`src/rtl/trig_pkg.sv`:
```
// Shared definitions for the trigger input conditioner: FSM state encoding,
// SRC_SEL bit positions and the command pulse length.
package trig_pkg;

   typedef enum logic [2:0] {
      ST_IDLE    = 3'd0,
      ST_MEASURE = 3'd1,
      ST_FIRE    = 3'd2,
      ST_HOLDOFF = 3'd3,
      ST_SYNC    = 3'd4
   } trig_state_t;

   localparam int SRC_HW_BIT = 0;
   localparam int SRC_SW_BIT = 1;

   // TRIG_CMD / RESET_CMD width in CLK cycles, and the counter that times it
   localparam int PULSE_LEN   = 2;
   localparam int PULSE_CNT_W = (PULSE_LEN > 2) ? $clog2(PULSE_LEN) : 1;

endpackage

```
`src/rtl/sync_edge.sv`:
```
// Two-flop synchroniser for an asynchronous level, plus a third flop that
// turns the synchronised level into a one-cycle rise pulse.
module sync_edge (
   input  logic CLK,
   input  logic RST,
   input  logic async_in,
   output logic level,
   output logic rise
);

   logic [2:0] sr;

   // shift the raw input through the metastability and edge-detect stages
   always_ff @(posedge CLK or posedge RST) begin
      if (RST) sr <= '0;
      else     sr <= {sr[1:0], async_in};
   end

   assign level = sr[1];
   assign rise  = sr[1] & ~sr[2];

endmodule

```
`src/rtl/trig_input_cond.sv`:
```
// Trigger input conditioner feeding the APV trigger generator.
// Synchronises TRIG_IN/SYNC_IN, merges software pulses, filters short
// trigger glitches, enforces a hold-off and counts rejected triggers.
// Build option: define TRIG_TIMESTAMP_EN to add the TRIG_TSTAMP output.
//
//   state   | meaning
//   --------+--------------------------------------------------------
//   IDLE    | waiting for a trigger or sync request
//   MEASURE | trigger line high, counting its width against MIN_WIDTH
//   FIRE    | trigger accepted; TRIG_CMD driven for the next 2 cycles
//   HOLDOFF | dead time after a trigger; new triggers counted as rejects
//   SYNC    | sync accepted; RESET_CMD driven for the next 2 cycles
module trig_input_cond
   import trig_pkg::*;
#(
   parameter int HOLDOFF_W = 8,
   parameter int REJ_CNT_W = 16
) (
   input  logic                 CLK,
   input  logic                 RST,
   input  logic                 TRIG_IN,
   input  logic                 SYNC_IN,
   input  logic                 SW_TRIG,
   input  logic                 SW_SYNC,
   input  logic [1:0]           SRC_SEL,
   input  logic [3:0]           MIN_WIDTH,
   input  logic [HOLDOFF_W-1:0] HOLDOFF,
   output logic                 TRIG_CMD,
   output logic                 RESET_CMD,
   output logic                 BUSY,
   output logic [REJ_CNT_W-1:0] TRIG_REJECT_CNT
`ifdef TRIG_TIMESTAMP_EN
   ,
   output logic [31:0]          TRIG_TSTAMP
`endif
);

   trig_state_t            state;
   logic [3:0]             wcnt;
   logic [3:0]             min_w_q;
   logic [HOLDOFF_W-1:0]   hcnt;
   logic [PULSE_CNT_W-1:0] pcnt;

   logic trig_s, trig_rise;
   logic sync_s, sync_rise;
   logic hw_en, sw_en;
   logic trig_hw, trig_sw, trig_any, sync_any;
   logic pulse_done, rej_inc;

   sync_edge u_trig_sync (
      .CLK      (CLK),
      .RST      (RST),
      .async_in (TRIG_IN),
      .level    (trig_s),
      .rise     (trig_rise)
   );

   sync_edge u_sync_sync (
      .CLK      (CLK),
      .RST      (RST),
      .async_in (SYNC_IN),
      .level    (sync_s),
      .rise     (sync_rise)
   );

   assign hw_en    = SRC_SEL[SRC_HW_BIT];
   assign sw_en    = SRC_SEL[SRC_SW_BIT];
   assign trig_hw  = trig_rise & hw_en;
   assign trig_sw  = SW_TRIG & sw_en;
   assign trig_any = trig_hw | trig_sw;
   // a rise already implies the level is high; the AND keeps both
   // synchroniser instances on the same interface
   assign sync_any = (sync_rise & sync_s & hw_en) | (SW_SYNC & sw_en);

   assign pulse_done = (pcnt == PULSE_CNT_W'(PULSE_LEN - 1));

   // glitch rejects in MEASURE and any trigger during hold-off; a
   // simultaneous sync always takes the trigger away uncounted
   assign rej_inc = ~sync_any &
                    (((state == ST_MEASURE) & ~trig_s) |
                     ((state == ST_HOLDOFF) & trig_any));

   assign BUSY = (state != ST_IDLE);

   // trigger FSM with registered command outputs
   always_ff @(posedge CLK or posedge RST) begin
      if (RST) begin
         state     <= ST_IDLE;
         wcnt      <= '0;
         min_w_q   <= '0;
         hcnt      <= '0;
         pcnt      <= '0;
         TRIG_CMD  <= 1'b0;
         RESET_CMD <= 1'b0;
      end else begin
         TRIG_CMD  <= (state == ST_FIRE);
         RESET_CMD <= (state == ST_SYNC);
         case (state)
            ST_IDLE: begin
               if (sync_any) begin
                  state <= ST_SYNC;
                  pcnt  <= '0;
               end else if (trig_sw) begin
                  state <= ST_FIRE;
                  pcnt  <= '0;
               end else if (trig_hw) begin
                  if (MIN_WIDTH == 4'd0) begin
                     state <= ST_FIRE;
                     pcnt  <= '0;
                  end else begin
                     state   <= ST_MEASURE;
                     wcnt    <= 4'd1;
                     min_w_q <= MIN_WIDTH;
                  end
               end
            end
            ST_MEASURE: begin
               if (sync_any) begin
                  state <= ST_SYNC;
                  pcnt  <= '0;
               end else if (!trig_s) begin
                  state <= ST_IDLE;
               end else if (wcnt == min_w_q) begin
                  state <= ST_FIRE;
                  pcnt  <= '0;
               end else begin
                  wcnt <= wcnt + 4'd1;
               end
            end
            ST_FIRE: begin
               if (pulse_done) begin
                  if (HOLDOFF == '0) begin
                     state <= ST_IDLE;
                  end else begin
                     state <= ST_HOLDOFF;
                     hcnt  <= HOLDOFF;
                  end
               end else begin
                  pcnt <= pcnt + PULSE_CNT_W'(1);
               end
            end
            ST_HOLDOFF: begin
               if (sync_any) begin
                  state <= ST_SYNC;
                  pcnt  <= '0;
               end else if (hcnt == HOLDOFF_W'(1)) begin
                  state <= ST_IDLE;
               end else begin
                  hcnt <= hcnt - HOLDOFF_W'(1);
               end
            end
            ST_SYNC: begin
               if (pulse_done) state <= ST_IDLE;
               else            pcnt  <= pcnt + PULSE_CNT_W'(1);
            end
            default: state <= ST_IDLE;
         endcase
      end
   end

   // saturating reject counter; a sync clears it and beats any increment
   always_ff @(posedge CLK or posedge RST) begin
      if (RST)                               TRIG_REJECT_CNT <= '0;
      else if (state == ST_SYNC)             TRIG_REJECT_CNT <= '0;
      else if (rej_inc && (TRIG_REJECT_CNT != '1))
         TRIG_REJECT_CNT <= TRIG_REJECT_CNT + REJ_CNT_W'(1);
   end

`ifdef TRIG_TIMESTAMP_EN
   logic [31:0] ts_cnt;

   // free-running timestamp, cleared by sync, captured as TRIG_CMD rises
   always_ff @(posedge CLK or posedge RST) begin
      if (RST) begin
         ts_cnt      <= '0;
         TRIG_TSTAMP <= '0;
      end else begin
         ts_cnt <= (state == ST_SYNC) ? 32'd0 : ts_cnt + 32'd1;
         if ((state == ST_FIRE) && !TRIG_CMD) TRIG_TSTAMP <= ts_cnt;
      end
   end
`endif

endmodule

```
`config.mk`:
```
export PLATFORM = ihp-sg13g2
export DESIGN_NAME = trig_input_cond
export DESIGN_NICKNAME = d
export VERILOG_FILES = /design/src/rtl/trig_pkg.sv /design/src/rtl/sync_edge.sv /design/src/rtl/trig_input_cond.sv
export SDC_FILE = /design/constraint.sdc
export NUM_CORES = 1
export LEC_CHECK = 0
export BUFFER_PORTS_ARGS = -buffer_cell sg13g2_buf_1
export CORE_AREA = 20 20 106 152
export DETAILED_ROUTE_END_ITERATION = 8
export DIE_AREA = 0 0 126 172
export PLACE_DENSITY = 0.69
export SYNTH_ARGS = -nofsm -noshare
export SYNTH_HDL_FRONTEND = slang
export SYNTH_SLANG_ARGS = --single-unit
```
`constraint.sdc`:
```
create_clock -name CLK -period 1.8 [get_ports CLK]
set_input_delay 0.54 -clock CLK [delete_from_list [all_inputs] [get_ports CLK]]
set_output_delay 0.54 -clock CLK [all_outputs]
set_load 0.01 [all_outputs]
```
==> run_results.csv, run 1 <==
group,metric,value,unit
power,ir_drop,5.14,mV
clock_tree,clk_path_buf_depth,2,
sta,fmax,0.646,GHz
synthesis,yosysTopAreaCellShare,44.4,%
global_route,grt_pass1_vias,2380,
placement,place_inst,352,
floorplan,ios,39,
hold_path,min_from,"u_sync_sync.sr[0]$_DFF_PP0_",
clock_tree,hold_buffers,0,
synthesis,yosysWarningCount,1,
sta,tns,0,ns
sta,drv_fanout,0,
detailed_routing,vias,2419,
detailed_routing,drtAntennaViolNets,0,
synthesis,ys_types,34,
sta,period_needed,1.55,ns
floorplan,die_w,126,microns
hold_path,hold-path-endpoint,"u_sync_sync.sr[1]$_DFF_PP0_",
cells_and_area,antenna_cells,0,
synthesis,syn_inst,302,
worst_setup_path,cpPeakStageDelay,0.30,ns
sta,fin_ws,0.251,ns
sta,period_share,86.1,%
floorplan,initial_core_util,44.2,%
floorplan,dieArea,21700,sq um
placement,port-buffer-count,38,
clock_tree,cts_sinks,44,
clock_tree,clk_latency,0.24,ns
cells_and_area,instances_no_fill,365,
synthesis,postSynthAreaPerCell,16.1,sq um
clock_tree,htree_levels,3,
clock_tree,cts_tree,"built",
power,powerDensity,613,nW/um^2
sta,rsz0062_at_grt,"no",
sta,worstMarginPinSlew,0.474,ns
detailed_routing,drt_first_iter_violations,174,
sta,setup_viol,0,
sta,hold_violations,0,
worst_setup_path,rr_startpoint,"TRIG_REJECT_CNT[0]$_DFFE_PP0P_",
synthesis,synth_area_leaders,"dfrbpq_1 (44%), mux2_1 (5.2%), o21ai_1 (5.2%)",
clock_tree,post_cts_resized,0,
synthesis,synth_ff_type,"dfrbpq_1",
worst_setup_path,required,1.92,ns
global_route,overflow,0,
clock_tree,post-cts-setup-buffers,0,
cells_and_area,num-fill-cells,658,
power,power_leakage,374,nW
synthesis,synth_most_common_cell,"dfrbpq_1",
cells_and_area,syn_to_final_growth,9.61,%
worst_setup_path,cp_max_fo,8,
worst_setup_path,cp.arrival,1.67,ns
worst_setup_path,endpoint_kind,"flop",
cells_and_area,nets,383,
synthesis,syn-num-nets,322,
flow_run,cap_violations,0,
floorplan,rows,34,
worst_setup_path,reg2reg_slack,0.25,ns
hold_path,hold_depth,0,
detailed_routing,wl_metal3,3570,microns
worst_setup_path,r2r_end,"TRIG_REJECT_CNT[4]$_DFFE_PP0P_",
detailed_routing,drcViolationCount,0,
detailed_routing,wirelength_metal2,5110,microns
worst_setup_path,start_kind,"flop",
detailed_routing,drtPass1Iterations,4,
clock_tree,clkTransAtPathRegs,0.05,ns
sta,clock_skew,0.00531,ns
worst_setup_path,critical_path.cell_chain,"nand4_1 > nor4_2 > and4_1 > buf_4 > nor4_1 > or3_1",
worst_setup_path,path_class,"reg -> reg",
global_route,antenna_found_initial,0,
hold_path,hold_class,"reg -> reg",
floorplan,num_tap_cells,0,
outcome,status,"finished clean",
worst_setup_path,crit_path_top_delay_cell,"and4_1",
detailed_routing,wl,9260,microns
global_route,grt_pass1_wl,14900,microns
floorplan,die_y,172,microns
synthesis,synth_area,4850,sq um
clock_tree,ctsRootBufferMaster,"buf_4",
floorplan,core-area,11000,sq um
global_route,grtUsageTotal,6.19,%
placement,pre_cts_slack,0.118,ns
clock_tree,numCtsBuffers,9,
synthesis,ys_seq_area_share,44.4,%
cells_and_area,drive_above_1_share,6.30,%
sta,finalMaxSlewViolations,0,
worst_setup_path,rr_worst_depth,6,
synthesis,synth_top_cell_by_area,"dfrbpq_1",
synthesis,netlist_top_cells_count,"dfrbpq_1 (44), o21ai_1 (28), inv_1 (23), nor2_1 (18), nor4_1 (16)",
sta,maxSlewHeadroom,81.1,%
placement,gp_congestion,0.502,
synthesis,synth_seq_cells,44,
detailed_routing,via_per_inst,6.63,
detailed_routing,wl_metal4,584,microns
power,total_power,0.00326,W
global_route,grt_max_degree,9,
detailed_routing,wl_per_cell,25.4,microns
placement,dp_hpwl,7240,microns
power by group:
group	switching [W]	internal, W	total, W
logic	0.000543	0.000408	0.000950
clock network	0.000225	0.000190	0.000415
registers	0.000194	0.00170	0.00189
worst max-delay path by stage:
stage,start,end,slack (ns),depth (start not counted)
after global routing,TRIG_REJECT_CNT[0]$_DFFE_PP0P_,TRIG_REJECT_CNT[2]$_DFFE_PP0P_,0.13,6
after detailed placement,SRC_SEL[0],TRIG_REJECT_CNT[7]$_DFFE_PP0P_,0.12,7
after floorplan,SRC_SEL[0],TRIG_REJECT_CNT[10]$_DFFE_PP0P_,0.22,7
after CTS,TRIG_REJECT_CNT[0]$_DFFE_PP0P_,TRIG_REJECT_CNT[5]$_DFFE_PP0P_,0.25,6
after global placement,SRC_SEL[1],TRIG_REJECT_CNT[3]$_DFFE_PP0P_,0.16,8
final,TRIG_REJECT_CNT[0]$_DFFE_PP0P_,TRIG_REJECT_CNT[4]$_DFFE_PP0P_,0.25,6
kinds of logic after synthesis:
logic type	share of synthesized area, %
AOI/OAI and AO/OA	13.1
xor gates and xnor gates	2.10
buffers and inverters	6.51
DFF	44.4
muxes	5.24
and+or+nand+nor	28.6
flip-flops by register name, summed over array words and instances (netlist names):
name and flops:
min_w_q 4, TRIG_REJECT_CNT 16, pcnt 1, state 3, TRIG_CMD 1, hcnt 8, u_trig_sync.sr 3, wcnt 4
u_sync_sync.sr 3, RESET_CMD 1
worst max-delay path: cells and delay by family, from the launching register on:
family | cells | cell delay [ns]
flip-flops | 1 | 0.27
buffers and inverters | 1 | 0.16
AND/OR/NAND/NOR | 5 | 1.01
final cells by class:
class / instances / area, sq um / area share (%)
inverter: 23 / 125 / 2.35
sequential: 44 / 2160 / 40.5
clock buffer: 9 / 131 / 2.46
timing repair buffer: 67 / 504 / 9.49
multi-input combinational: 218 / 2380 / 44.7
clock inverter: 4 / 21.8 / 0.410
metrics by stage:
stage | cell area, sq um | utilization (%) | hold WS, ns
6_report | 5320 | 48.4 | 0.200
5_1_grt | 5320 | 48.4 | 0.208
4_1_cts | 5320 | 48.4 | 0.201
3_5_place_dp | 5160 | 47.0 | 0.190
3_3_place_gp | 5160 | 47.0 | 0.188
2_1_floorplan | 4850 | - | 0.184
layer usage:
layer   vias up  share of wire [%]  global-route usage, %
Metal5        -                  0                      0
Metal4        0                6.3                  0.443
Metal3      102                 39                   8.24
Metal2     1072                 55                   17.4
Metal1     1245                  -                      -
cell usage in the layout (no fill, tap or decap), drive strengths merged, types with 4 or more instances in the layout:
master and instances:
nand3b 4, nand2b 4, a221oi 6, or2 6, inv 27, nor3 6, dfrbpq 44, a22oi 12
and4 5, and3 7, xor2 5, a21o 5, and2 8, o21ai 28, nand4 8, nor2b 11
mux2 14, nor4 20, or3 9, a21oi 10, nor2 20, buf 76, nand3 12, nand2 15
No activity file was read; power rests on OpenSTA's default activity.
==> run 2, diff against run 1 <==
==> constraint.sdc (replaced) <==
create_clock -name CLK -period 1.8 [get_ports CLK]
set_input_delay 0.27 -clock CLK [delete_from_list [all_inputs] [get_ports CLK]]
set_output_delay 0.27 -clock CLK [all_outputs]
set_load 0.01 [all_outputs]
==> run 2 against run 1 <==
- clock power is 2% lower
- core utilization fell by 0.51 points
- combinational power shrank 3.3%
- final area fell by 1.1%
- setup slack worse by 0.091 ns
- sequential share of layout area is 0.43 points higher
- critical endpoint unchanged
- highest routed layer unchanged
==> run_results.csv, run 2 (synthesis gave the netlist of run 1 again) <==
group,metric,value,unit
sta,worstMarginPinSlew,0.452,ns
sta,period_needed,1.64,ns
floorplan,core-area,11000,sq um
power,clock_power_share,12.7,%
sta,rsz0062_at_grt,"no",
floorplan,dieArea,21700,sq um
placement,place_inst,346,
cells_and_area,num-fill-cells,677,
floorplan,rows,34,
cells_and_area,register_area,2160,sq um
global_route,grt_pass1_vias,2264,
sta,fin_ws,0.160,ns
global_route,antenna_found_initial,0,
clock_tree,cts_sinks,44,
worst_setup_path,start_kind,"flop",
power,power_leakage,370,nW
detailed_routing,drtPass1Iterations,4,
cells_and_area,nets,377,
cells_and_area,reg.largest.list,"TRIG_REJECT_CNT x16, hcnt x8",
sta,setup_viol,0,
clock_tree,post-cts-setup-buffers,0,
cells_and_area,top_register,"TRIG_REJECT_CNT",
sta,clock_skew,0.00584,ns
sta,maxSlewHeadroom,82.0,%
outcome,status,"finished clean",
worst_setup_path,path_class,"reg -> reg",
cells_and_area,layout_commonest_cell,"buf_1",
detailed_routing,wl_metal4,154,microns
detailed_routing,via_per_inst,6.59,
worst_setup_path,endpoint_kind,"flop",
sta,drv_fanout,0,
detailed_routing,drcViolationCount,0,
cells_and_area,largest_register_ff_count,16,
cells_and_area,final_area,5260,sq um
clock_tree,cts_tree,"built",
clock_tree,post_cts_resized,0,
worst_setup_path,cp_top_family,"simple AND/OR/NAND/NOR gates",
global_route,overflow,0,
worst_setup_path,required,1.92,ns
worst_setup_path,critical_path.cell_chain,"nand4_1 > nor4_2 > and4_1 > buf_2 > nor4_1 > or3_1",
floorplan,num_tap_cells,0,
sta,finalMaxSlewViolations,0,
hold_path,hold_class,"in -> reg",
detailed_routing,drtAntennaViolNets,0,
sta,tns,0,ns
power,switching_share,28.9,%
detailed_routing,vias,2367,
clock_tree,clk_latency,0.24,ns
cells_and_area,drive_above_1_share,6.13,%
cells_and_area,layout_common_cells,"buf_1 (58), dfrbpq_1 (44), o21ai_1 (28)",
power,p_int,0.00229,W
global_route,grt_max_degree,9,
worst_setup_path,cp.arrival,1.76,ns
clock_tree,clk_path_buf_depth,2,
cells_and_area,syn_to_final_growth,8.46,%
clock_tree,ctsRootBufferMaster,"buf_4",
placement,gp_congestion,0.503,
power,p_switching,0.000932,W
placement,dp_hpwl,6990,microns
clock_tree,numCtsBuffers,9,
detailed_routing,wl_per_cell,24.8,microns
global_route,grt_pass1_wl,14000,microns
floorplan,die_w,126,microns
clock_tree,clkTransAtPathRegs,0.05,ns
flow_run,cap_violations,0,
floorplan,ios,39,
power,p_comb_share,28.5,%
cells_and_area,instances_no_fill,359,
worst_setup_path,crit_buf_inv,1,
detailed_routing,wirelength_metal2,5190,microns
cells_and_area,multi_input_area,2380,sq um
power,ir_drop,5.00,mV
power,p_seq_share,58.8,%
placement,port-buffer-count,38,
worst_setup_path,cp_max_fo,8,
detailed_routing,wl_metal3,3560,microns
sta,fmax,0.610,GHz
power,powerDensity,613,nW/um^2
placement,pre_cts_slack,0.198,ns
detailed_routing,wl,8910,microns
worst_setup_path,crit_path_top_delay_cell,"nand4_1",
cells_and_area,antenna_cells,0,
clock_tree,hold_buffers,0,
worst_setup_path,cpPeakStageDelay,0.31,ns
detailed_routing,drt_first_iter_violations,140,
floorplan,die_y,172,microns
floorplan,initial_core_util,44.2,%
placement,dpl_cell_area,5110,sq um
sta,hold_violations,0,
global_route,grtUsageTotal,5.87,%
clock_tree,htree_levels,3,
sta,period_share,91.1,%
-- run 2: cell types whose count changed in the layout (fill, tap and decap cells not counted), sizes merged --
cell  before  now
buf       76   70
-- run 2: area by class of cell --
| cell class | count | area share (%) |
|---|---|---|
| Inverter | 23 | 2.38 |
| Timing Repair Buffer | 61 | 8.52 |
| Clock buffer | 9 | 2.48 |
| Multi-Input combinational cell | 218 | 45.2 |
| Sequential cell | 44 | 41.0 |
| Clock inverter | 4 | 0.414 |
-- run 2: metal layers --
layer | track usage, % | part of all wire [%]
Metal4 | 0 | 1.7
Metal5 | 0 | 0
Metal2 | 16.7 | 58
Metal3 | 7.96 | 40
-- run 2: stage by stage --
stage	utilization, %	hold WS (ns)	total power, W
finish	47.9	0.108	0.00322
global route	47.9	0.0762	0.00341
CTS	47.9	0.0980	0.00324
detailed placement	46.5	0.184	0.00283
global placement	46.5	0.186	0.00281
floorplan	-	0.184	0.00260
-- run 2: final timing paths --
path,from,end,slack (ns),cells after the start
setup / recovery,TRIG_REJECT_CNT[2]$_DFFE_PP0P_,TRIG_REJECT_CNT[4]$_DFFE_PP0P_,0.16,6
hold / removal,SYNC_IN,u_sync_sync.sr[0]$_DFF_PP0_,0.11,1
setup reg to reg,TRIG_REJECT_CNT[2]$_DFFE_PP0P_,TRIG_REJECT_CNT[4]$_DFFE_PP0P_,0.16,6
hold reg to reg,u_sync_sync.sr[0]$_DFF_PP0_,u_sync_sync.sr[1]$_DFF_PP0_,0.20,0
max in group asynchronous,RST,hcnt[5]$_DFFE_PP0P_,0.98,4
min in group asynchronous,RST,TRIG_REJECT_CNT[14]$_DFFE_PP0P_,0.26,2
-- run 2: power by group through the flow --
stage	registers, W	logic (W)	clock network [W]
detailed placement	0.00191	0.000914	0
finish	0.00190	0.000919	0.000408
floorplan	0.00186	0.000739	0
global placement	0.00191	0.000897	0
CTS	0.00190	0.000919	0.000422
global route	0.00193	0.00103	0.000454
==> run 3, diff against run 2 <==
==> constraint.sdc (replaced) <==
create_clock -name CLK -period 2.07 [get_ports CLK]
set_input_delay 0.3105 -clock CLK [delete_from_list [all_inputs] [get_ports CLK]]
set_output_delay 0.3105 -clock CLK [all_outputs]
set_load 0.01 [all_outputs]
==> run 3 against run 2 <==
- wire length is 0.38% lower
- global-route usage decreased by 0.16 points
- clock skew hardly changed
- register-to-register slack improved by 0.27 ns
- sequential share of layout area is 0.071 points lower
- largest power group unchanged
- critical path depth unchanged
==> run_results.csv, run 3 (synthesis gave the netlist of run 1 again) <==
group,metric,value,unit
clock_tree,clkTransAtPathRegs,0.05,ns
floorplan,die_w,126,microns
floorplan,num_tap_cells,0,
outcome,status,"finished clean",
clock_tree,post_cts_resized,0,
clock_tree,htree_levels,3,
clock_tree,ctsRootBufferMaster,"buf_4",
clock_tree,post-cts-setup-buffers,0,
placement,dp_hpwl,7090,microns
detailed_routing,wl,8870,microns
hold_path,hold-path-endpoint,"u_trig_sync.sr[0]$_DFF_PP0_",
sta,setup_viol,0,
worst_setup_path,crit_path_start,"TRIG_REJECT_CNT[0]$_DFFE_PP0P_",
worst_setup_path,cp.arrival,1.76,ns
clock_tree,clk_latency,0.23,ns
worst_setup_path,path_class,"reg -> reg",
clock_tree,cts_tree,"built",
cells_and_area,num-fill-cells,664,
detailed_routing,vias,2379,
floorplan,rows,34,
detailed_routing,drt_first_iter_violations,120,
cells_and_area,syn_to_final_growth,8.64,%
sta,finalMaxSlewViolations,0,
detailed_routing,wl_per_cell,24.6,microns
global_route,grt_max_degree,9,
hold_path,hold_class,"in -> reg",
sta,tns,0,ns
floorplan,initial_core_util,44.2,%
sta,hold_violations,0,
global_route,overflow,0,
cells_and_area,largest_register_ff_count,16,
floorplan,core-area,11000,sq um
cells_and_area,antenna_cells,0,
detailed_routing,drtAntennaViolNets,0,
global_route,antenna_found_initial,0,
worst_setup_path,r2r_end,"TRIG_REJECT_CNT[2]$_DFFE_PP0P_",
sta,worstMarginPinSlew,0.492,ns
cells_and_area,layout_common_cells,"buf_1 (63), dfrbpq_1 (44), o21ai_1 (28)",
worst_setup_path,cp_max_fo,8,
detailed_routing,drcViolationCount,0,
sta,period_needed,1.64,ns
worst_setup_path,endpoint_kind,"flop",
worst_setup_path,crit_buf_inv,1,
detailed_routing,via_per_inst,6.59,
sta,rsz0062_at_grt,"no",
clock_tree,hold_buffers,0,
cells_and_area,register_area,2160,sq um
worst_setup_path,rr_startpoint,"TRIG_REJECT_CNT[0]$_DFFE_PP0P_",
global_route,grtUsageTotal,5.71,%
cells_and_area,reg.largest.list,"TRIG_REJECT_CNT x16, hcnt x8",
power,ir_drop,8.43,mV
sta,clock_skew,0.00560,ns
clock_tree,cts_sinks,44,
cells_and_area,utilization,48.0,%
placement,port-buffer-count,38,
power,power_leakage,374,nW
sta,maxSlewHeadroom,80.4,%
global_route,grt_pass1_wl,13900,microns
clock_tree,numCtsBuffers,9,
worst_setup_path,crit_path_top_delay_cell,"nor4_2",
cells_and_area,nets,379,
floorplan,dieArea,21700,sq um
sta,period_share,79.2,%
clock_tree,clk_path_buf_depth,2,
detailed_routing,drtPass1Iterations,4,
sta,drv_fanout,0,
worst_setup_path,cp_top_family,"simple AND/OR/NAND/NOR gates",
worst_setup_path,critical_path.cell_chain,"nand4_1 > nor4_2 > and4_1 > buf_1 > nor4_1 > or3_1",
floorplan,ios,39,
cells_and_area,layout_commonest_cell,"buf_1",
cells_and_area,drive_above_1_share,5.26,%
worst_setup_path,required,2.19,ns
cells_and_area,multi_input_area,2380,sq um
floorplan,die_y,172,microns
global_route,grt_pass1_vias,2281,
power,powerDensity,534,nW/um^2
hold_path,hold_depth,1,
cells_and_area,top_register,"TRIG_REJECT_CNT",
worst_setup_path,start_kind,"flop",
placement,gp_congestion,0.496,
worst_setup_path,reg2reg_slack,0.43,ns
hold_path,min_from,"TRIG_IN",
worst_setup_path,cpPeakStageDelay,0.28,ns
sta,fmax,0.610,GHz
worst_setup_path,rr_worst_depth,6,
flow_run,cap_violations,0,
-- run 3: cell types whose count changed in the layout (fill, tap and decap cells not counted), sizes merged --
cell	before	now
buf	70	72
-- run 3: layer usage --
metal,GRT usage (%),wire length [microns],up-vias
Metal3,7.55,3500,77
Metal2,16.5,5120,1056
Metal5,0,5,-
Metal4,0,252,2
Metal1,-,-,1244
-- run 3: layout make-up --
class	instances	area share (%)
sequential	44	40.9
clock inverter	4	0.413
multi-input combinational	218	45.1
inverter	23	2.38
clock buffer	9	2.48
timing repair buffer	63	8.68
-- run 3: power by group --
group | switching, W | internal, W
combinational | 0.000473 | 0.000351
sequential | 0.000157 | 0.00148
clock | 0.000189 | 0.000165
-- run 3: how the worst max path moves through the flow --
stage	depth (start not counted)	slack [ns]	to
CTS	6	0.43	TRIG_REJECT_CNT[2]$_DFFE_PP0P_
detailed placement	8	0.36	TRIG_REJECT_CNT[4]$_DFFE_PP0P_
global route	6	0.28	TRIG_REJECT_CNT[3]$_DFFE_PP0P_
global placement	8	0.41	TRIG_REJECT_CNT[4]$_DFFE_PP0P_
floorplan	7	0.72	TRIG_REJECT_CNT[10]$_DFFE_PP0P_
finish	6	0.43	TRIG_REJECT_CNT[2]$_DFFE_PP0P_
-- run 3: stage by stage --
stage                     total power [W]  area (sq um)  std cells  setup WS [ns]  hold WS [ns]
final                             0.00282          5270        361          0.430         0.156
after global routing              0.00298          5270        361          0.278         0.133
after CTS                         0.00282          5270        361          0.433         0.146
after detailed placement          0.00247          5120        348          0.365         0.189
after global placement            0.00245          5120        348          0.408         0.187
after floorplan                   0.00226          4850        302          0.718         0.184
